--- config.mk ---
export PLATFORM = asap7
export DESIGN_NAME = rs_frame_scheduler_flat
export DESIGN_NICKNAME = d
export VERILOG_FILES = /design/src/rtl/rs_ctrl_pkg.sv /design/src/rtl/rs_frame_scheduler_if.sv /design/src/rtl/rs_sym_counter.sv /design/src/rtl/rs_frame_scheduler.sv /design/src/flat_wrapper.sv
export SDC_FILE = /design/constraint.sdc
export NUM_CORES = 1
export LEC_CHECK = 0
export BUFFER_PORTS_ARGS = -buffer_cell BUFx2_ASAP7_75t_R
export CAP_MARGIN = 10
export CORE_ASPECT_RATIO = 1.4
export CORE_MARGIN = 1.5
export CORE_UTILIZATION = 55
export CORNER = TC
export DETAILED_ROUTE_END_ITERATION = 12
export GPL_TIMING_DRIVEN = 0
export HOLD_SLACK_MARGIN = 15.0
export PLACE_DENSITY = 0.91
export SLEW_MARGIN = 40
export SYNTH_ARGS = -nofsm -noshare
export SYNTH_HDL_FRONTEND = slang
export SYNTH_SLANG_ARGS = --single-unit
--- constraint.sdc ---
# times in ps, capacitances in fF
create_clock -name i_clk -period 360 [get_ports i_clk]
set_input_delay 18 -clock i_clk [delete_from_list [all_inputs] [get_ports i_clk]]
set_output_delay 18 -clock i_clk [all_outputs]
set_load 2 [all_outputs]
--- src/rtl/rs_ctrl_pkg.sv ---
// ---------------------------------------------------------------------------
// rs_ctrl_pkg
// Shared constants and types for the RS(15,11) decoder control path.
//   RS_N / RS_K      : codeword length and data symbols per codeword
//   SYM_W            : width of a symbol/position index
//   RS_KES_TIMEOUT   : cycles the scheduler waits for the key-equation solver
//   PHASE_*          : externally visible phase codes
//   rs_state_e       : scheduler state, encoded with the PHASE codes
// ---------------------------------------------------------------------------
package rs_ctrl_pkg;

  localparam int RS_N           = 15;
  localparam int RS_K           = 11;
  localparam int SYM_W          = 4;
  localparam int RS_KES_TIMEOUT = 16;

  localparam logic [2:0] PHASE_IDLE   = 3'd0;
  localparam logic [2:0] PHASE_LOAD   = 3'd1;
  localparam logic [2:0] PHASE_SOLVE  = 3'd2;
  localparam logic [2:0] PHASE_SEARCH = 3'd3;
  localparam logic [2:0] PHASE_EMIT   = 3'd4;

  // The state encoding is the phase code itself, so PHASE is a plain copy
  // of the state register.
  typedef enum logic [2:0] {
    ST_IDLE   = PHASE_IDLE,
    ST_LOAD   = PHASE_LOAD,
    ST_SOLVE  = PHASE_SOLVE,
    ST_SEARCH = PHASE_SEARCH,
    ST_EMIT   = PHASE_EMIT
  } rs_state_e;

  // Converts an integer position into a symbol index of the shared width.
  function automatic logic [SYM_W-1:0] to_sym_idx(input int value);
    return SYM_W'(value);
  endfunction

endpackage

--- src/rtl/rs_frame_scheduler_if.sv ---
// ---------------------------------------------------------------------------
// rs_frame_scheduler_if
// Bundles every handshake and control signal between the frame scheduler
// and the datapath units around it.
//   master : the scheduler (drives ready/enables/index/phase/status)
//   slave  : source, solver, search unit and sink (drive valid/done/flags)
// Signals:
//   in_valid/in_ready     symbol input handshake
//   kes_done, kes_start   key-equation solver start/done
//   uncorr                search unit uncorrectable flag
//   out_valid/out_ready   data symbol output handshake
//   syn_en, syn_first     syndrome accumulate / load controls
//   chien_en              search position enable
//   sym_idx, phase        current index and phase code
//   fail, frame_done      frame status
// ---------------------------------------------------------------------------
interface rs_frame_scheduler_if;
  import rs_ctrl_pkg::*;

  logic             in_valid;
  logic             in_ready;
  logic             kes_done;
  logic             uncorr;
  logic             out_ready;
  logic             syn_en;
  logic             syn_first;
  logic             kes_start;
  logic             chien_en;
  logic             out_valid;
  logic [SYM_W-1:0] sym_idx;
  logic [2:0]       phase;
  logic             fail;
  logic             frame_done;

  modport master (
    input  in_valid, kes_done, uncorr, out_ready,
    output in_ready, syn_en, syn_first, kes_start, chien_en, out_valid,
           sym_idx, phase, fail, frame_done
  );

  modport slave (
    output in_valid, kes_done, uncorr, out_ready,
    input  in_ready, syn_en, syn_first, kes_start, chien_en, out_valid,
           sym_idx, phase, fail, frame_done
  );

endinterface

--- src/rtl/rs_sym_counter.sv ---
// ---------------------------------------------------------------------------
// rs_sym_counter
// Symbol/position index counter with synchronous clear and enable, plus a
// compare against a caller-supplied terminal value.
//   i_clk, i_rst_n : clock, asynchronous active-low reset
//   i_clear        : load zero (wins over i_en)
//   i_en           : increment by one
//   i_tc_value     : terminal value to compare against
//   o_count        : current index
//   o_at_tc        : o_count equals i_tc_value
// ---------------------------------------------------------------------------
module rs_sym_counter
  import rs_ctrl_pkg::*;
(
  input  logic             i_clk,
  input  logic             i_rst_n,
  input  logic             i_clear,
  input  logic             i_en,
  input  logic [SYM_W-1:0] i_tc_value,
  output logic [SYM_W-1:0] o_count,
  output logic             o_at_tc
);

  logic [SYM_W-1:0] r_count;

  always_ff @(posedge i_clk or negedge i_rst_n) begin
    if (!i_rst_n) begin
      r_count <= '0;
    end else if (i_clear) begin
      r_count <= '0;
    end else if (i_en) begin
      r_count <= r_count + 1'b1;
    end
  end

  assign o_count = r_count;
  assign o_at_tc = (r_count == i_tc_value);

endmodule

--- src/rtl/rs_frame_scheduler.sv ---
// ---------------------------------------------------------------------------
// rs_frame_scheduler
// Handshake-driven frame sequencer for the RS(15,11) decoder. One codeword
// is taken in (LOAD), the key-equation solver is started and awaited with a
// timeout (SOLVE), the Chien/Forney search is stepped over every position
// (SEARCH) and the K data symbols are handed to the sink (EMIT).
//   i_clk   : rising-edge clock
//   i_rst_n : asynchronous active-low reset; aborts any frame in flight
//   bus     : rs_frame_scheduler_if.master, all handshake/control signals
// Parameters: N (codeword symbols), K (data symbols), KES_TIMEOUT (solver
// wait limit in cycles).
// ---------------------------------------------------------------------------
module rs_frame_scheduler
  import rs_ctrl_pkg::*;
#(
  parameter int N           = RS_N,
  parameter int K           = RS_K,
  parameter int KES_TIMEOUT = RS_KES_TIMEOUT
) (
  input  logic                 i_clk,
  input  logic                 i_rst_n,
  rs_frame_scheduler_if.master bus
);

  localparam int TIMER_W = $clog2(KES_TIMEOUT);

  localparam logic [SYM_W-1:0]   LAST_SYM   = SYM_W'(N - 1);
  localparam logic [SYM_W-1:0]   LAST_DATA  = SYM_W'(K - 1);
  localparam logic [TIMER_W-1:0] TIMER_LAST = TIMER_W'(KES_TIMEOUT - 1);

  rs_state_e          r_state;
  rs_state_e          w_next_state;
  logic [TIMER_W-1:0] r_timer;
  logic [TIMER_W-1:0] w_next_timer;
  logic               r_fail;
  logic               w_next_fail;
  logic               r_kes_start;
  logic               w_next_kes_start;
  logic               r_frame_done;
  logic               w_next_frame_done;

  logic               w_cnt_clear;
  logic               w_cnt_en;
  logic [SYM_W-1:0]   w_tc_value;
  logic [SYM_W-1:0]   w_sym_idx;
  logic               w_at_tc;

  logic               w_in_ready;
  logic               w_in_hs;
  logic               w_out_hs;

  // Ready is a pure state decode, forced low while reset is held so the
  // source never sees a handshake that the scheduler cannot record.
  assign w_in_ready = i_rst_n && ((r_state == ST_IDLE) || (r_state == ST_LOAD));
  assign w_in_hs    = bus.in_valid && w_in_ready;
  assign w_out_hs   = (r_state == ST_EMIT) && bus.out_ready;

  rs_sym_counter u_sym_counter (
    .i_clk      (i_clk),
    .i_rst_n    (i_rst_n),
    .i_clear    (w_cnt_clear),
    .i_en       (w_cnt_en),
    .i_tc_value (w_tc_value),
    .o_count    (w_sym_idx),
    .o_at_tc    (w_at_tc)
  );

  // Next-state and next-register logic. The index counter is retargeted per
  // phase: the last codeword position while loading and searching, the last
  // data position while emitting. Every phase exit clears the index so each
  // phase starts counting from position 0.
  always_comb begin
    w_next_state      = r_state;
    w_next_timer      = '0;
    w_next_fail       = r_fail;
    w_next_kes_start  = 1'b0;
    w_next_frame_done = 1'b0;
    w_cnt_clear       = 1'b0;
    w_cnt_en          = 1'b0;
    w_tc_value        = LAST_SYM;

    case (r_state)
      ST_IDLE: begin
        if (w_in_hs) begin
          w_next_state = ST_LOAD;
          w_next_fail  = 1'b0;
          w_cnt_en     = 1'b1;
        end
      end

      ST_LOAD: begin
        if (w_in_hs) begin
          if (w_at_tc) begin
            w_next_state     = ST_SOLVE;
            w_next_kes_start = 1'b1;
            w_cnt_clear      = 1'b1;
          end else begin
            w_cnt_en = 1'b1;
          end
        end
      end

      ST_SOLVE: begin
        // A done pulse on the final timer cycle still counts as success, so
        // it is tested before the timeout.
        w_next_timer = r_timer + 1'b1;
        if (bus.kes_done) begin
          w_next_state = ST_SEARCH;
          w_next_timer = '0;
          w_cnt_clear  = 1'b1;
        end else if (r_timer == TIMER_LAST) begin
          w_next_state = ST_EMIT;
          w_next_fail  = 1'b1;
          w_next_timer = '0;
          w_cnt_clear  = 1'b1;
        end
      end

      ST_SEARCH: begin
        if (w_at_tc) begin
          w_next_state = ST_EMIT;
          w_next_fail  = r_fail | bus.uncorr;
          w_cnt_clear  = 1'b1;
        end else begin
          w_cnt_en = 1'b1;
        end
      end

      ST_EMIT: begin
        w_tc_value = LAST_DATA;
        if (w_out_hs) begin
          if (w_at_tc) begin
            w_next_state      = ST_IDLE;
            w_next_frame_done = 1'b1;
            w_cnt_clear       = 1'b1;
          end else begin
            w_cnt_en = 1'b1;
          end
        end
      end

      default: begin
        w_next_state = ST_IDLE;
        w_cnt_clear  = 1'b1;
      end
    endcase
  end

  // State and registered outputs.
  always_ff @(posedge i_clk or negedge i_rst_n) begin
    if (!i_rst_n) begin
      r_state      <= ST_IDLE;
      r_timer      <= '0;
      r_fail       <= 1'b0;
      r_kes_start  <= 1'b0;
      r_frame_done <= 1'b0;
    end else begin
      r_state      <= w_next_state;
      r_timer      <= w_next_timer;
      r_fail       <= w_next_fail;
      r_kes_start  <= w_next_kes_start;
      r_frame_done <= w_next_frame_done;
    end
  end

  assign bus.in_ready   = w_in_ready;
  assign bus.syn_en     = w_in_hs;
  assign bus.syn_first  = w_in_hs && (r_state == ST_IDLE);
  assign bus.kes_start  = r_kes_start;
  assign bus.chien_en   = (r_state == ST_SEARCH);
  assign bus.out_valid  = (r_state == ST_EMIT);
  assign bus.sym_idx    = w_sym_idx;
  assign bus.phase      = r_state;
  assign bus.fail       = r_fail;
  assign bus.frame_done = r_frame_done;

endmodule

--- src/flat_wrapper.sv ---
// flat-port wrapper written by rule: the top's interface ports become plain ports
module rs_frame_scheduler_flat import rs_ctrl_pkg::*;
#(
  parameter int N           = RS_N,
  parameter int K           = RS_K,
  parameter int KES_TIMEOUT = RS_KES_TIMEOUT
)
  (i_clk, i_rst_n, bus_in_valid, bus_kes_done, bus_uncorr, bus_out_ready, bus_in_ready, bus_syn_en, bus_syn_first, bus_kes_start, bus_chien_en, bus_out_valid, bus_sym_idx, bus_phase, bus_fail, bus_frame_done);
  rs_frame_scheduler_if bus_i ();
  input  logic i_clk;
  input  logic i_rst_n;
  input wire logic [$bits(bus_i.in_valid)-1:0] bus_in_valid;
  input wire logic [$bits(bus_i.kes_done)-1:0] bus_kes_done;
  input wire logic [$bits(bus_i.uncorr)-1:0] bus_uncorr;
  input wire logic [$bits(bus_i.out_ready)-1:0] bus_out_ready;
  output wire logic [$bits(bus_i.in_ready)-1:0] bus_in_ready;
  output wire logic [$bits(bus_i.syn_en)-1:0] bus_syn_en;
  output wire logic [$bits(bus_i.syn_first)-1:0] bus_syn_first;
  output wire logic [$bits(bus_i.kes_start)-1:0] bus_kes_start;
  output wire logic [$bits(bus_i.chien_en)-1:0] bus_chien_en;
  output wire logic [$bits(bus_i.out_valid)-1:0] bus_out_valid;
  output wire logic [$bits(bus_i.sym_idx)-1:0] bus_sym_idx;
  output wire logic [$bits(bus_i.phase)-1:0] bus_phase;
  output wire logic [$bits(bus_i.fail)-1:0] bus_fail;
  output wire logic [$bits(bus_i.frame_done)-1:0] bus_frame_done;
  assign bus_i.in_valid = bus_in_valid;
  assign bus_i.kes_done = bus_kes_done;
  assign bus_i.uncorr = bus_uncorr;
  assign bus_i.out_ready = bus_out_ready;
  assign bus_in_ready = bus_i.in_ready;
  assign bus_syn_en = bus_i.syn_en;
  assign bus_syn_first = bus_i.syn_first;
  assign bus_kes_start = bus_i.kes_start;
  assign bus_chien_en = bus_i.chien_en;
  assign bus_out_valid = bus_i.out_valid;
  assign bus_sym_idx = bus_i.sym_idx;
  assign bus_phase = bus_i.phase;
  assign bus_fail = bus_i.fail;
  assign bus_frame_done = bus_i.frame_done;
  rs_frame_scheduler #(.N(N), .K(K), .KES_TIMEOUT(KES_TIMEOUT)) u_core (.i_clk(i_clk), .i_rst_n(i_rst_n), .bus(bus_i));
endmodule
--- asap7_excerpts/config.mk ---
# Excerpt of asap7/config.mk
# The design's config.mk overrides what is set with ?=.
export DONT_USE_CELLS          = *x1p*_ASAP7* *xp*_ASAP7*
export DONT_USE_CELLS          += SDF* ICG*
export MIN_ROUTING_LAYER       ?= M2
export MIN_CLK_ROUTING_LAYER   ?= M4
export MAX_ROUTING_LAYER       ?= M7
--- asap7_excerpts/tech.lef ---
# Excerpt of asap7/lef/asap7_tech_1x_201209.lef
LAYER M1
  TYPE ROUTING ;
  DIRECTION VERTICAL ;
  PITCH 0.036 ;
  WIDTH 0.018 ;
END M1
LAYER M2
  TYPE ROUTING ;
  DIRECTION HORIZONTAL ;
  WIDTH 0.018 ;
  PITCH 0.045 0.036 ;
END M2
LAYER M3
  TYPE ROUTING ;
  DIRECTION VERTICAL ;
  PITCH 0.036 ;
  WIDTH 0.018 ;
END M3
LAYER M4
  TYPE ROUTING ;
  DIRECTION HORIZONTAL ;
  PITCH 0.048 ;
  WIDTH 0.024 ;
END M4
LAYER M5
  TYPE ROUTING ;
  DIRECTION VERTICAL ;
  PITCH 0.048 ;
  WIDTH 0.024 ;
END M5
LAYER M6
  TYPE ROUTING ;
  DIRECTION HORIZONTAL ;
  PITCH 0.064 ;
  WIDTH 0.032 ;
END M6
LAYER M7
  TYPE ROUTING ;
  DIRECTION VERTICAL ;
  PITCH 0.064 ;
  WIDTH 0.032 ;
  TYPE ROUTING ;
  DIRECTION VERTICAL ;
END M7
# Excerpt of asap7/lef/asap7sc7p5t_28_R_1x_220121a.lef
SITE asap7sc7p5t
  CLASS CORE ;
  SIZE 0.054 BY 0.270 ;
END asap7sc7p5t
--- asap7_excerpts/setRC.tcl ---
# Excerpt of asap7/setRC.tcl
# Resistance in kohm and capacitance in fF, per um of wire. Final timing uses extracted values instead.
set_layer_rc -layer M2 -resistance 4.62311E-02 -capacitance 1.84542E-01
set_layer_rc -layer M3 -resistance 3.63251E-02 -capacitance 1.53955E-01
set_layer_rc -layer M4 -resistance 2.03083E-02 -capacitance 1.89434E-01
set_layer_rc -layer M5 -resistance 1.93005E-02 -capacitance 1.71593E-01
set_layer_rc -layer M6 -resistance 1.18619E-02 -capacitance 1.76146E-01
set_layer_rc -layer M7 -resistance 1.25311E-02 -capacitance 1.47030E-01
set_wire_rc -signal -resistance 3.23151E-02 -capacitance 1.73323E-01
set_wire_rc -clock -resistance 5.13971E-02 -capacitance 1.44549E-01
--- asap7_excerpts/cells.lib ---
/* Parts of the Liberty data used for synthesis and timing (excerpt, values as in the source).
   Cells: for some kinds of gate, the type with the most total area after synthesis of run 1. It
   also covers part of the worst setup path after synthesis of run 1. Delay tables are given for
   some arcs of that path. Of an arc's conditions, only those that set its delay on the path are
   kept. All files have the units and conditions of the first. Everything else is left out. */
/* asap7/lib/NLDM/asap7sc7p5t_AO_RVT_TT_nldm_211120.lib.gz */
library (asap7sc7p5t_AO_RVT_TT_nldm_211120) {
  delay_model : table_lookup;
  capacitive_load_unit (1,ff);
  leakage_power_unit : "1pW";
  time_unit : "1ps";
  voltage_unit : "1V";
  nom_temperature : 25;
  nom_voltage : 0.7;
  operating_conditions (PVT_0P7V_25C) {
    process : 1;
    temperature : 25;
    voltage : 0.7;
  }
  cell (AO21x2_ASAP7_75t_R) {
    area : 0.10206;
    leakage_power () {
      value : 173.034;
    }
    pin (Y) {
      direction : output;
      function : "(A1 * A2) + (B)";
    }
    pin (A1) {
      direction : input;
      capacitance : 0.556339;
    }
    pin (A2) {
      direction : input;
      capacitance : 0.5718;
    }
    pin (B) {
      direction : input;
      capacitance : 0.572446;
    }
  }
}
/* asap7/lib/NLDM/asap7sc7p5t_INVBUF_RVT_TT_nldm_220122.lib.gz */
library (asap7sc7p5t_INVBUF_RVT_TT_nldm_211120) {
  lu_table_template (delay_template_7x7_x1) {
    variable_1 : input_net_transition;
    variable_2 : total_output_net_capacitance;
  }
  cell (INVx1_ASAP7_75t_R) {
    area : 0.04374;
    pin (Y) {
      direction : output;
      function : "!A";
      timing () {
        related_pin : "A";
        timing_sense : negative_unate;
        timing_type : combinational;
        cell_rise (delay_template_7x7_x1) {
          index_1 ("5, 10, 20, 40, 80, 160, 320");
          index_2 ("0.72, 1.44, 2.88, 5.76, 11.52, 23.04, 46.08");
          values ( \
            "6.90715, 9.84125, 15.5755, 26.9756, 49.6911, 95.0852, 185.841", \
            "8.69936, 11.6159, 17.3129, 28.738, 51.4415, 96.774, 187.526", \
            "11.5932, 15.2686, 21.1646, 32.4575, 55.0418, 100.506, 191.151", \
            "15.6899, 20.6986, 28.2361, 39.9619, 62.513, 107.798, 198.791", \
            "21.0838, 28.1233, 38.7407, 54.3196, 77.9532, 123.03, 213.516", \
            "28.5652, 38.3047, 53.061, 74.7708, 106.1, 154.007, 243.749", \
            "38.8422, 52.0426, 72.259, 102.852, 146.785, 210.057, 305.864" \
          );
        }
      }
    }
    pin (A) {
      direction : input;
      capacitance : 0.619928;
    }
  }
}
/* asap7/lib/NLDM/asap7sc7p5t_OA_RVT_TT_nldm_211120.lib.gz */
library (asap7sc7p5t_OA_RVT_TT_nldm_211120) {
  lu_table_template (delay_template_7x7_x1) {
    variable_1 : input_net_transition;
    variable_2 : total_output_net_capacitance;
  }
  cell (OA211x2_ASAP7_75t_R) {
    area : 0.11664;
    pin (Y) {
      direction : output;
      function : "(A1 * B * C) + (A2 * B * C)";
      timing () {
        related_pin : "B";
        timing_sense : positive_unate;
        timing_type : combinational;
        when : "(A1 * A2 * C)";
        cell_fall (delay_template_7x7_x1) {
          index_1 ("5, 10, 20, 40, 80, 160, 320");
          index_2 ("1.44, 2.88, 5.76, 11.52, 23.04, 46.08, 92.16");
          values ( \
            "35.09, 39.0991, 45.5272, 56.2338, 75.6081, 113.393, 188.486", \
            "36.8354, 40.8781, 47.2683, 57.9714, 77.4708, 115.231, 190.341", \
            "40.1358, 44.159, 50.5925, 61.3056, 80.8182, 118.601, 193.693", \
            "47.7278, 51.6978, 58.1822, 68.9126, 88.4301, 126.244, 201.343", \
            "61.6576, 65.7377, 72.195, 82.9658, 102.491, 140.269, 215.308", \
            "82.877, 87.5061, 94.5731, 105.796, 125.486, 163.275, 238.28", \
            "113.474, 118.779, 126.622, 138.773, 158.961, 196.839, 271.905" \
          );
        }
      }
    }
    pin (A1) {
      direction : input;
      capacitance : 0.488092;
    }
    pin (A2) {
      direction : input;
      capacitance : 0.516908;
    }
    pin (B) {
      direction : input;
      capacitance : 0.393812;
    }
    pin (C) {
      direction : input;
      capacitance : 0.404454;
    }
  }
  cell (OA21x2_ASAP7_75t_R) {
    area : 0.10206;
    leakage_power () {
      value : 177.822;
    }
    pin (Y) {
      direction : output;
      function : "(A1 * B) + (A2 * B)";
    }
    pin (A1) {
      direction : input;
      capacitance : 0.554684;
    }
    pin (A2) {
      direction : input;
      capacitance : 0.584891;
    }
    pin (B) {
      direction : input;
      capacitance : 0.572654;
    }
  }
}
/* asap7/lib/NLDM/asap7sc7p5t_SEQ_RVT_TT_nldm_220123.lib */
library (asap7sc7p5t_SEQ_RVT_TT_nldm_220123) {
  cell (DFFASRHQNx1_ASAP7_75t_R) {
    area : 0.37908;
    leakage_power () {
      value : 288.555;
    }
    pin (QN) {
      direction : output;
      function : "IQN";
    }
    pin (CLK) {
      direction : input;
      capacitance : 0.462899;
    }
    pin (D) {
      direction : input;
      capacitance : 0.561679;
    }
    pin (RESETN) {
      direction : input;
      capacitance : 0.73979;
    }
    pin (SETN) {
      direction : input;
      capacitance : 1.07945;
    }
    ff (IQN,IQNN) {
      clear : "!SETN";
      clocked_on : "CLK";
      next_state : "!D";
      preset : "!RESETN";
    }
  }
}
/* asap7/lib/NLDM/asap7sc7p5t_SIMPLE_RVT_TT_nldm_211120.lib.gz */
library (asap7sc7p5t_SIMPLE_RVT_TT_nldm_211120) {
  cell (AND3x1_ASAP7_75t_R) {
    area : 0.08748;
    leakage_power () {
      value : 100.76;
    }
    pin (Y) {
      direction : output;
      function : "(A * B * C)";
    }
    pin (A) {
      direction : input;
      capacitance : 0.589755;
    }
    pin (B) {
      direction : input;
      capacitance : 0.553015;
    }
    pin (C) {
      direction : input;
      capacitance : 0.55229;
    }
  }
  cell (NOR2x1_ASAP7_75t_R) {
    area : 0.08748;
    leakage_power () {
      value : 82.0628;
    }
    pin (Y) {
      direction : output;
      function : "(!A * !B)";
    }
    pin (A) {
      direction : input;
      capacitance : 1.00136;
    }
    pin (B) {
      direction : input;
      capacitance : 1.01718;
    }
  }
}
After elaboration in Yosys (flattened, before gate mapping)
Index checks and enable logic that the tools add are counted.
- register bits after elaboration: 14
- word-level logic and storage cells: 67
- add/sub/neg operators: 2
- reduce and logical (&&, ||, !) cells: 10
- mux-type cells: 33
- equality and inequality tests: 15
- bitwise operators: 1
- operator list (kind ; count):
    $mux 3 ; 9
    $mux 4 ; 5
    $mux 1 ; 15
    $pmux 3 s5 ; 1
    $ne 2x1->1 const B ; 6
    $add 4x1->4 const B ; 2
    $reduce_and 7->1 ; 1
    $eq 3x2->1 const B ; 2
    $pmux 1 s5 ; 1
    $reduce_and 5->1 ; 1
    $eq 4x4->1 ; 1
    $eq 4x4->1 const B ; 1
    $logic_and 1x1->1 ; 4
    $ne 2x2->1 const B ; 2
    $pmux 1 s4 ; 1
    $eq 3x1->1 const B ; 1
    $eq 3x3->1 const B ; 1
    $logic_not 3->1 ; 1
    $ne 3x2->1 const B ; 1
    $pmux 1 s3 ; 1
    $reduce_bool 3->1 ; 1
    $reduce_bool 2->1 ; 1
    $logic_or 1x1->1 ; 1
    $or 1x1->1 ; 1

Longest topological paths before layout
Gate-level depths: netlist of run 1.
- depth after elaboration: 8
- gate-level depth with buffers: 7

Hierarchy
From an unflattened synthesis of run 1, not the netlist that was laid out.
- cell total of the unflattened synthesis: 111
- area total of the unflattened synthesis: 14.507 µm²
- modules (own cells, without submodules) (module ; area each (µm²) ; cells each ; instances ; sequential area each (µm²)):
    rs_frame_scheduler ; 10.468 ; 83 ; 1 ; 3.791
    rs_sym_counter ; 4.039 ; 28 ; 1 ; 1.516

Worst setup path after synthesis of run 1
Ideal clock, no wire load.
- kind: register -> register
- from: register u_core.r_state[1], in the netlist u_core.bus.phase[1]
- to: register u_core.r_state[0], in the netlist u_core.bus.phase[0]
- period minus slack after synthesis: 265.3 ps
- stages on the path, launching flop included: 8
- setup slack: 94.7 ps
- library setup time: 18.8 ps
- data required time: 341.2 ps
- arrival: 246.4 ps
- cell sequence: DFFASRHQNx1 BUFx12f INVx8 AND4x2 NAND2x1 OA211x2 INVx1 AO21x2
- longest elaborated chain between the ends: 6
- elaborated cells between the ends (all ways): 20
- those cells by class: 12 x eq/ne; 2 x mux; 6 x reduce/logical
- RTL lines (what ; line ; RTL):
    from (decl) ; rs_frame_scheduler.sv:31 ; rs_state_e r_state;
    from (signal assigned) ; rs_frame_scheduler.sv:158 ; r_state <= w_next_state;
    branches (longest 6 deep; another with $reduce_and 7->1) ; - ;
Parallel ways; which one is timed is not known.
A chain may end at the register's enable or synchronous reset.

Worst setup path in the final report of run 1
Ends and elaborated chain as after synthesis.

Cells and area after synthesis of run 1, for the excerpt's cell types
- instances and area (cell ; count ; total area (µm²)):
    DFFASRHQNx1 ; 14 ; 5.307
    AND3x1 ; 12 ; 1.050
    AO21x2 ; 7 ; 0.714
    NOR2x1 ; 6 ; 0.525
    OA21x2 ; 5 ; 0.510
    INVx1 ; 11 ; 0.481
    OA211x2 ; 3 ; 0.350
    other types (26) ; 50 ; 5.963
    total ; 108 ; 14.901

Cell delays on the worst setup path before layout of run 1
Ideal clock, no wire load.
- kind: register -> register
- clock arrival at the launching flip-flop: 0.0 ps
- arcs (cell ; timing arc ; edge in and out ; input slew (ps) ; output load (fF) ; cell delay (ps) ; arrival at the output (ps)):
    DFFASRHQNx1 ; CLK->QN ; rise->fall ; 0.0 ; 4.93 ; 75.1 ; 75.1
    BUFx12f ; A->Y ; fall->fall ; 51.2 ; 12.07 ; 32.6 ; 107.6
    INVx8 ; A->Y ; fall->rise ; 14.0 ; 4.50 ; 9.0 ; 116.7
    AND4x2 ; D->Y ; rise->rise ; 9.4 ; 3.69 ; 43.6 ; 160.2
    NAND2x1 ; B->Y ; rise->fall ; 27.0 ; 0.39 ; 9.6 ; 169.9
    OA211x2 ; B->Y ; fall->fall ; 10.8 ; 2.27 ; 39.4 ; 209.3
    INVx1 ; A->Y ; fall->rise ; 18.4 ; 1.54 ; 15.1 ; 224.4
    AO21x2 ; A2->Y ; rise->rise ; 18.2 ; 0.56 ; 22.1 ; 246.4
- arrival: 246.4 ps
- data required time: 341.2 ps
- setup slack: 94.7 ps

==> results of run 1 <==
registers in the layout, indices dropped and copies added, names as in the netlist:
name                          flops
u_core.bus.frame_done             1
u_core.bus.fail                   1
u_core.bus.kes_start              1
u_core.u_sym_counter.o_count      4
u_core.bus.phase                  3
u_core.r_timer                    4
stage by stage:
stage               setup slack (ps)  area [um^2]  utilization, %  hold slack [ps]
floorplan                       94.7         15.5               -            -3.16
CTS                             82.4         18.8            72.3             17.4
global route                    73.8         18.8            72.3             20.1
detailed placement              86.1         18.2            70.1             29.8
global placement                87.2         18.2            70.1             29.6
finish                          79.4         18.8            72.3             17.5
placed cells by master (no fill, tap or decap), types with 2 or more instances in the layout:
master / n
INVx1: 11
AND2x2: 5
OA211x2: 3
BUFx4f: 2
OA21x2: 5
AND4x2: 2
AO21x1: 4
AND3x1: 12
AO21x2: 7
DFFASRHQNx1: 14
BUFx6f: 2
OR2x2: 2
NAND2x1: 5
OAI21x1: 4
OR3x1: 4
AOI21x1: 4
NOR2x1: 6
TIEHIx1: 14
BUFx2: 28
synth_stat cells (2+ instances only):
cell type | n | share of area (%)
INVx1 | 11 | 3.2
AO21x2 | 7 | 4.8
AND2x2 | 5 | 2.9
OR2x2 | 2 | 1.2
NAND2x1 | 5 | 2.9
AOI21x1 | 4 | 3.1
BUFx6f | 2 | 2.0
NOR2x1 | 6 | 3.5
OR3x1 | 4 | 2.3
OAI21x1 | 4 | 3.1
AND3x1 | 12 | 7.0
OA21x2 | 5 | 3.4
AND4x2 | 2 | 1.6
BUFx4f | 2 | 1.6
DFFASRHQNx1 | 14 | 36
AO21x1 | 4 | 2.3
OA211x2 | 3 | 2.3
logic make-up after synthesis:
kind of cell,after synthesis
compound gates,31
xor+xnor,1
other cells,1
flops,14
buf+inv,18
simple gates,43
where the power goes:
| group | leakage, nW | internal (W) | switching (W) | total (W) |
|---|---|---|---|---|
| logic | 11.4 | 0.0000947 | 0.0000981 | 0.000193 |
| clock network | 0.205 | 0.00000865 | 0.0000139 | 0.0000226 |
| registers | 2.15 | 0.0000496 | 0.0000155 | 0.0000651 |
worst max-delay path, delay by kind of cell (launching register included):
family,cells,cell delay [ps]
AOI/OAI and AO/OA,2,64
buffers and inverters,3,59
DFF,1,85
and+or+nand+nor,2,55
worst paths after layout:
| path | end | slack, ps | cells past startpoint |
|---|---|---|---|
| setup / recovery | u_core.bus.phase[0]$_DFFE_PN0P_ | 79 | 7 |
| hold / removal | u_core.u_sym_counter.o_count[3]$_DFFE_PN0P_ | 18 | 3 |
| setup reg to reg | u_core.bus.phase[0]$_DFFE_PN0P_ | 79 | 7 |
| hold reg to reg | u_core.bus.fail$_DFFE_PN0P_ | 58 | 1 |
| max in group asynchronous | u_core.r_timer[2]$_DFF_PN0_ | 319 | 3 |
| min in group i_clk | u_core.bus.kes_start$_DFF_PN0_ | 22 | 4 |
routing by layer:
metal,part of all wire [%],vias up
M1,-,441
M2,34,643
M3,54,58
M4,8.3,12
M5,2.4,2
M6,0,0
M7,0,-
final cells by class:
cell class	instances	area, um^2
clock buffers	3	0.219
multi-input cells	75	8.08
fillers	148	7.19
repair buffers	25	1.82
flip-flops and latches	14	5.31
plain buffers	5	0.787
tie cells	14	0.612
inverters	13	0.685
well taps	44	1.28
==> impl_metrics.csv, run 1 <==
group,metric,value,unit
sta,setup_viol,0,
floorplanning,pin_count,21,
finish,stdcell_count,193,
synth,ys_seq_elements,14,
grt,grt_first_pass_wirelength,475,um
detailed_routing,drc,0,
sta,rsz0062_at_grt,"no",
grt,grt_use_m2,11.1,%
synth,async_flop_share,100,%
sta,max_freq,3.56,GHz
synth,ys_types,33,
synth,synth-xor-area-share,1.08,%
sta,finalCritPeriodShare,77.9,%
floorplanning,die_width,7.40,um
setup_path,worstPathArrival,308,ps
setup_path,critPathMaxStageDelay,85,ps
synth,synth_area_per_cell,0.138,um^2
synth,synth_comb_area_leader,"simple AND/OR/NAND/NOR gates",
pwr,finalPower,0.000281,W
detailed_routing,drt_first_pass_iters,3,
finish,drive_gt1_share,43.6,%
detailed_routing,dr_total_vias,1156,
pwr,powerDensity,14900,mW/mm^2
hold_path,hp-class,"input port to async pin",
clocking,h-tree-depth,1,
finish,diodes,0,
grt,grt_remaining_overflow,0,
grt,m3_usage,11.1,%
grt,grt_max_degree,15,
clocking,cts_hold_buf,5,
synth,synth_simple_gate_area_share,29.5,%
grt,grt_busiest_layer,"M3",
sta,min_period,281,ps
clocking,cts_buffers,3,
clocking,cts_setup_buffers,0,
detailed_routing,drt-initial-drc-count,37,
setup_path,endpoint_kind,"flop",
clocking,cts_resized,0,
detailed_routing,wl_m3,156,um
setup_path,crit_path_max_fanout,10,
placed_design,place_congestion,0.527,
clocking,cts_tree,"built",
setup_path,startpoint,"u_core.bus.phase[1]$_DFFE_PN0P_",
synth,synth_compound_area_share,23.7,%
placed_design,hpwl,223,um
synth,synth-seq-area-share,35.6,%
synth,synth_top_flop_cell,"DFFASRHQNx1",
finish,area_growth,26.1,%
sta,worst_pin_slew,62.9,ps
setup_path,cp_cell_sequence,"BUFx12f -> INVx8 -> AND4x2 -> NAND2x1 -> OA211x2 -> INVx1 -> AO21x2",
floorplanning,fp.dieArea,67.8,um^2
placed_design,dp_cells,185,
floorplanning,rows,22,
synth,synth_area,14.9,um^2
detailed_routing,drt-vias-per-instance,5.99,
detailed_routing,routedWlPerCell,1.49,um
floorplanning,start_util,57.4,%
sta,drv_slew,0,
grt,track_usage,5.32,%
setup_path,crit_required,388,ps
clocking,clock_latency,42,ps
grt,grt_pass1_vias,1081,
sta,maxSlewHeadroom,80.4,%
sta,fin_skew,3.12,ps
setup_path,worstSetupStartpointType,"flop",
clocking,clkSinkCount,14,
run,max_cap_viol_count,0,
synth,synthAdderAreaFrac,0,%
detailed_routing,wl_m4,24,um
synth,syn_inst,108,
clocking,clock_path_buffers,2,
detailed_routing,wl,288,um
clocking,cts-root-buf,"BUFx2",
floorplanning,design.core.area,26.0,um^2
floorplanning,die_y,9.16,um
grt,global_route.usage.m4,2.07,%
setup_path,r2r_start,"u_core.bus.phase[1]$_DFFE_PN0P_",
setup_path,path_class,"flop to flop",
setup_path,critical-path-slowest-cell,"DFFASRHQNx1",
detailed_routing,m2Wirelength,99,um
placed_design,io_buffers,20,
pwr,power.leakage,13.8,nW
status,status,"finished, final reports clean",
clocking,path_clk_slew,25,ps
finish,final_nets,157,
synth,yosysWarnings,1,
sta,setup_tns,0,ps
detailed_routing,ant_nets,0,
sta,hold_viol,0,
pwr,ir_drop,4.60,mV
No activity file was read; power rests on OpenSTA's default activity.
==> inputs of run 2 (changes only) <==
clock period = 290 ps   (was 360 ps; I/O delays follow)
==> impl_metrics.csv, run 2 (same netlist as run 1, synthesis figures left out) <==
group,metric,value,unit
hold_path,min_from,"bus_in_valid",
grt,grt_first_pass_wirelength,477,um
status,status,"finished, final reports clean",
finish,mostFrequentLayoutCells,"BUFx2 (29), DFFASRHQNx1 (14), TIEHIx1 (14), AND3x1 (12), INVx1 (11)",
pwr,powerDensity,18500,mW/mm^2
detailed_routing,m2Wirelength,99,um
grt,grt_remaining_overflow,0,
setup_path,path_class,"flop to flop",
clocking,cts_resized,0,
setup_path,r2r_slack,10,ps
placed_design,dp_cells,185,
sta,min_period,280,ps
detailed_routing,wl,288,um
detailed_routing,drt-initial-drc-count,31,
detailed_routing,ant_nets,0,
floorplanning,pin_count,21,
clocking,cts_buffers,3,
clocking,clkSinkCount,14,
sta,setup_viol,0,
sta,hold_viol,0,
detailed_routing,wl_m4,24,um
floorplanning,design.core.area,26.0,um^2
finish,stdcell_count,194,
clocking,h-tree-depth,1,
grt,grt_max_degree,15,
grt,grt_pass1_vias,1087,
sta,finalCritPeriodShare,96.6,%
setup_path,worstPathArrival,308,ps
finish,drive_gt1_share,44.0,%
finish,layout_commonest_cell,"BUFx2",
sta,drv_slew,0,
detailed_routing,dr_total_vias,1159,
clocking,cts_setup_buffers,0,
finish,diodes,0,
setup_path,startpoint,"u_core.bus.phase[1]$_DFFE_PN0P_",
detailed_routing,drt-vias-per-instance,5.97,
hold_path,hp-class,"input port to flop",
setup_path,crit_required,318,ps
placed_design,dp_slack,16.1,ps
sta,worst_pin_slew,62.9,ps
pwr,ir_drop,5.70,mV
run,max_cap_viol_count,0,
clocking,clock_latency,42,ps
setup_path,endpoint_kind,"flop",
floorplanning,rows,22,
floorplanning,die_width,7.40,um
detailed_routing,drc,0,
setup_path,reg2reg_to,"u_core.bus.phase[0]$_DFFE_PN0P_",
sta,max_freq,3.57,GHz
clocking,cts-root-buf,"BUFx2",
sta,setup_slack,9.99,ps
setup_path,worstSetupStartpointType,"flop",
finish,area_growth,26.6,%
detailed_routing,drt_first_pass_iters,4,
clocking,path_clk_slew,23,ps
setup_path,crit_end,"u_core.bus.phase[0]$_DFFE_PN0P_",
placed_design,io_buffers,20,
floorplanning,fp.dieArea,67.8,um^2
placed_design,hpwl,223,um
setup_path,reg2regPathDepth,7,
placed_design,place_congestion,0.527,
pwr,power.leakage,13.9,nW
clocking,clock_path_buffers,2,
clocking,cts_tree,"built",
setup_path,crit_path_max_fanout,10,
detailed_routing,routedWlPerCell,1.48,um
clocking,cts_hold_buf,6,
sta,rsz0062_at_grt,"no",
sta,fin_skew,3.11,ps
sta,setup_tns,0,ps
finish,final_nets,158,
floorplanning,die_y,9.16,um
sta,maxSlewHeadroom,80.4,%
floorplanning,start_util,57.4,%
finish,final_core_util,72.6,%
grt,track_usage,5.34,%
setup_path,r2r_start,"u_core.bus.phase[1]$_DFFE_PN0P_",
detailed_routing,wl_m3,156,um
[run 2: cell type report]
type	instances	area [um^2]
tie cells	14	0.612
flip-flops and latches	14	5.31
clock buffers	3	0.219
fillers	146	7.12
inverters	13	0.685
repair buffers	26	1.90
multi-input cells	75	8.08
plain buffers	5	0.787
well taps	44	1.28
[run 2: how the worst min path moves through the flow]
stage / to / slack (ps) / depth (start not counted)
after floorplan: u_core.bus.fail$_DFFE_PN0P_ / -7 / 0
after global placement: u_core.bus.frame_done$_DFF_PN0_ / 26 / 1
after detailed placement: u_core.bus.frame_done$_DFF_PN0_ / 26 / 1
after CTS: u_core.bus.kes_start$_DFF_PN0_ / 18 / 4
after global routing: u_core.bus.kes_start$_DFF_PN0_ / 19 / 4
final: u_core.bus.kes_start$_DFF_PN0_ / 19 / 4
[run 2: per-stage QoR]
stage                     hold slack, ps  power (W)  instance area, um^2
after global routing                18.7   0.000362                 18.9
final                               18.8   0.000349                 18.9
after global placement              26.1   0.000316                 18.2
after floorplan                    -6.66   0.000282                 15.5
after CTS                           17.8   0.000348                 18.9
after detailed placement            26.3   0.000319                 18.2
[run 2: where the power goes]
part | internal [W] | switching, W | leakage (nW) | total (W)
combinational | 0.000118 | 0.000122 | 11.5 | 0.000240
sequential | 0.0000615 | 0.0000193 | 2.15 | 0.0000808
clock | 0.0000107 | 0.0000173 | 0.205 | 0.0000280
total | 0.000190 | 0.000158 | 13.9 | 0.000349
[run 2: worst max-delay path, cell delays in order, from the launching register on]
cell         delay [ps]
DFFASRHQNx1          85
BUFx12f              34
INVx8                 9
AND4x2               45
NAND2x1              10
OA211x2              41
INVx1                16
AO21x2               23
[run 2: per-layer routing]
layer	up-vias	part of all wire, %	track usage, %
M5	2	2.4	1.49
M3	56	54	11.2
M6	0	0	0
M2	646	34	11.1
M4	12	8.3	2.07
M7	-	0	0
M1	443	-	-
==> inputs of run 3 (changes only) <==
BUFFER_PORTS_ARGS = not set   (was -buffer_cell BUFx2_ASAP7_75t_R)
CAP_MARGIN = not set   (was 10)
DONT_BUFFER_PORTS = 1   (was not set)
HOLD_SLACK_MARGIN = 12.0   (was 15.0)
PLACE_DENSITY = 0.84   (was 0.91)
==> impl_metrics.csv, run 3 (same netlist as run 1, synthesis figures left out) <==
group,metric,value,unit
status,status,"finished, final reports clean",
finish,final_nets,143,
sta,min_period,281,ps
clocking,path_clk_slew,26,ps
detailed_routing,wl_m4,36,um
floorplanning,pin_count,21,
detailed_routing,drt-initial-drc-count,32,
detailed_routing,ant_nets,0,
clocking,clock_path_buffers,2,
detailed_routing,drt-vias-per-instance,5.96,
floorplanning,die_y,9.16,um
hold_path,hold-path-endpoint,"u_core.bus.kes_start$_DFF_PN0_",
pwr,powerDensity,19400,mW/mm^2
hold_path,worstHoldPathCells,4,
finish,area_growth,20.4,%
floorplanning,rows,22,
sta,rsz0062_at_grt,"no",
finish,diodes,0,
sta,setup_tns,0,ps
setup_path,reg2reg_to,"u_core.bus.phase[0]$_DFFE_PN0P_",
sta,setup_viol,0,
pwr,power.leakage,12.6,nW
clocking,clkSinkCount,14,
clocking,cts_resized,0,
setup_path,crit_family,"flip-flops",
sta,finalCritPeriodShare,97.0,%
sta,fin_skew,2.73,ps
setup_path,critPathMaxStageDelay,84,ps
placed_design,dp_cells,165,
setup_path,endpoint_kind,"flop",
detailed_routing,routedWlPerCell,1.57,um
setup_path,cp_num_buf_inv,3,
floorplanning,fp.dieArea,67.8,um^2
detailed_routing,drt_first_pass_iters,4,
pwr,finalPower,0.000348,W
setup_path,reg2regPathDepth,7,
finish,drive_gt1_share,38.2,%
clocking,cts_hold_buf,11,
placed_design,place_congestion,0.523,
setup_path,crit_path_max_fanout,10,
finish,final_core_util,69.1,%
setup_path,worstPathArrival,311,ps
detailed_routing,m2Wirelength,84,um
clocking,clock_latency,43,ps
grt,grt_pass1_vias,1001,
setup_path,cp_cell_sequence,"BUFx12f -> INVx8 -> AND4x2 -> NAND2x1 -> OA211x2 -> INVx1 -> AO21x2",
setup_path,crit_required,320,ps
floorplanning,design.core.area,26.0,um^2
detailed_routing,drc,0,
pwr,ir_drop,5.69,mV
sta,worst_pin_slew,63.3,ps
clocking,cts_setup_buffers,0,
setup_path,path_class,"flop to flop",
grt,grt_max_degree,15,
sta,max_freq,3.55,GHz
setup_path,critical-path-slowest-cell,"DFFASRHQNx1",
finish,mostFrequentLayoutCells,"BUFx2 (14), DFFASRHQNx1 (14), TIEHIx1 (14), AND3x1 (12), INVx1 (11)",
clocking,cts_buffers,3,
clocking,cts-root-buf,"BUFx2",
hold_path,min_from,"bus_in_valid",
grt,grt_first_pass_wirelength,454,um
setup_path,r2r_start,"u_core.bus.phase[1]$_DFFE_PN0P_",
sta,hold_viol,0,
floorplanning,die_width,7.40,um
setup_path,r2r_slack,9,ps
detailed_routing,dr_total_vias,1072,
placed_design,io_buffers,0,
run,max_cap_viol_count,0,
hold_path,hp-class,"input port to flop",
grt,grt_remaining_overflow,0,
placed_design,hpwl,212,um
grt,track_usage,5.24,%
clocking,h-tree-depth,1,
detailed_routing,wl,283,um
setup_path,worstSetupStartpointType,"flop",
sta,hold_ws,13.5,ps
sta,drv_slew,0,
clocking,cts_tree,"built",
detailed_routing,wl_m3,151,um
finish,stdcell_count,180,
floorplanning,start_util,57.4,%
sta,maxSlewHeadroom,80.2,%
-- run 3: cell types whose count changed in the layout (fill, tap and decap cells not counted) --
cell   delta
BUFx2    -15
BUFx8     +1
-- run 3: metal layers --
layer  vias to the layer above  track usage, %  share of wire, %
M7                           -               0                 0
M6                           0               0                 0
M5                           0            1.97               3.9
M4                          15            2.39                13
M3                          67            11.2                53
M2                         576            9.81                30
M1                         414               -                 -
-- run 3: worst max-delay path by stage --
stage,from,end,slack [ps],cells after the start
5_1_grt,u_core.bus.phase[1]$_DFFE_PN0P_,u_core.bus.phase[0]$_DFFE_PN0P_,3,7
3_3_place_gp,u_core.bus.phase[1]$_DFFE_PN0P_,u_core.bus.phase[0]$_DFFE_PN0P_,16,7
2_1_floorplan,u_core.bus.phase[1]$_DFFE_PN0P_,u_core.bus.phase[0]$_DFFE_PN0P_,25,7
6_report,u_core.bus.phase[1]$_DFFE_PN0P_,u_core.bus.phase[0]$_DFFE_PN0P_,9,7
4_1_cts,u_core.bus.phase[1]$_DFFE_PN0P_,u_core.bus.phase[0]$_DFFE_PN0P_,12,7
3_5_place_dp,u_core.bus.phase[1]$_DFFE_PN0P_,u_core.bus.phase[0]$_DFFE_PN0P_,15,7
-- run 3: report_power, final --
| part | internal (W) | switching, W |
|---|---|---|
| Clock | 0.0000221 | 0.0000192 |
| Sequential | 0.0000615 | 0.0000190 |
| Combinational | 0.000107 | 0.000119 |
-- run 3: metrics by stage --
stage / instance area, um^2 / worst slack (ps)
2_1_floorplan: 15.5 / 24.7
3_3_place_gp: 16.8 / 15.8
3_5_place_dp: 16.8 / 14.6
4_1_cts: 17.9 / 11.6
5_1_grt: 17.9 / 2.88
6_report: 17.9 / 8.66
-- run 3: worst reg2reg max path: cells and delay by family, from the launching register on --
family | cells | stage delay, ps
AOI/OAI and AO/OA | 2 | 64
and+or+nand+nor | 2 | 57
DFF | 1 | 84
buffers and inverters | 3 | 63
-- run 3: area by class of cell --
cell class                 instances  area (um^2)
fill                             147         8.03
clock buffer                       4        0.394
multi-input combinational         75         8.08
timing repair buffer              11        0.802
tap                               44         1.28
tie                               14        0.612
sequential                        14         5.31
inverter                          13        0.685
buffer                             5        0.787
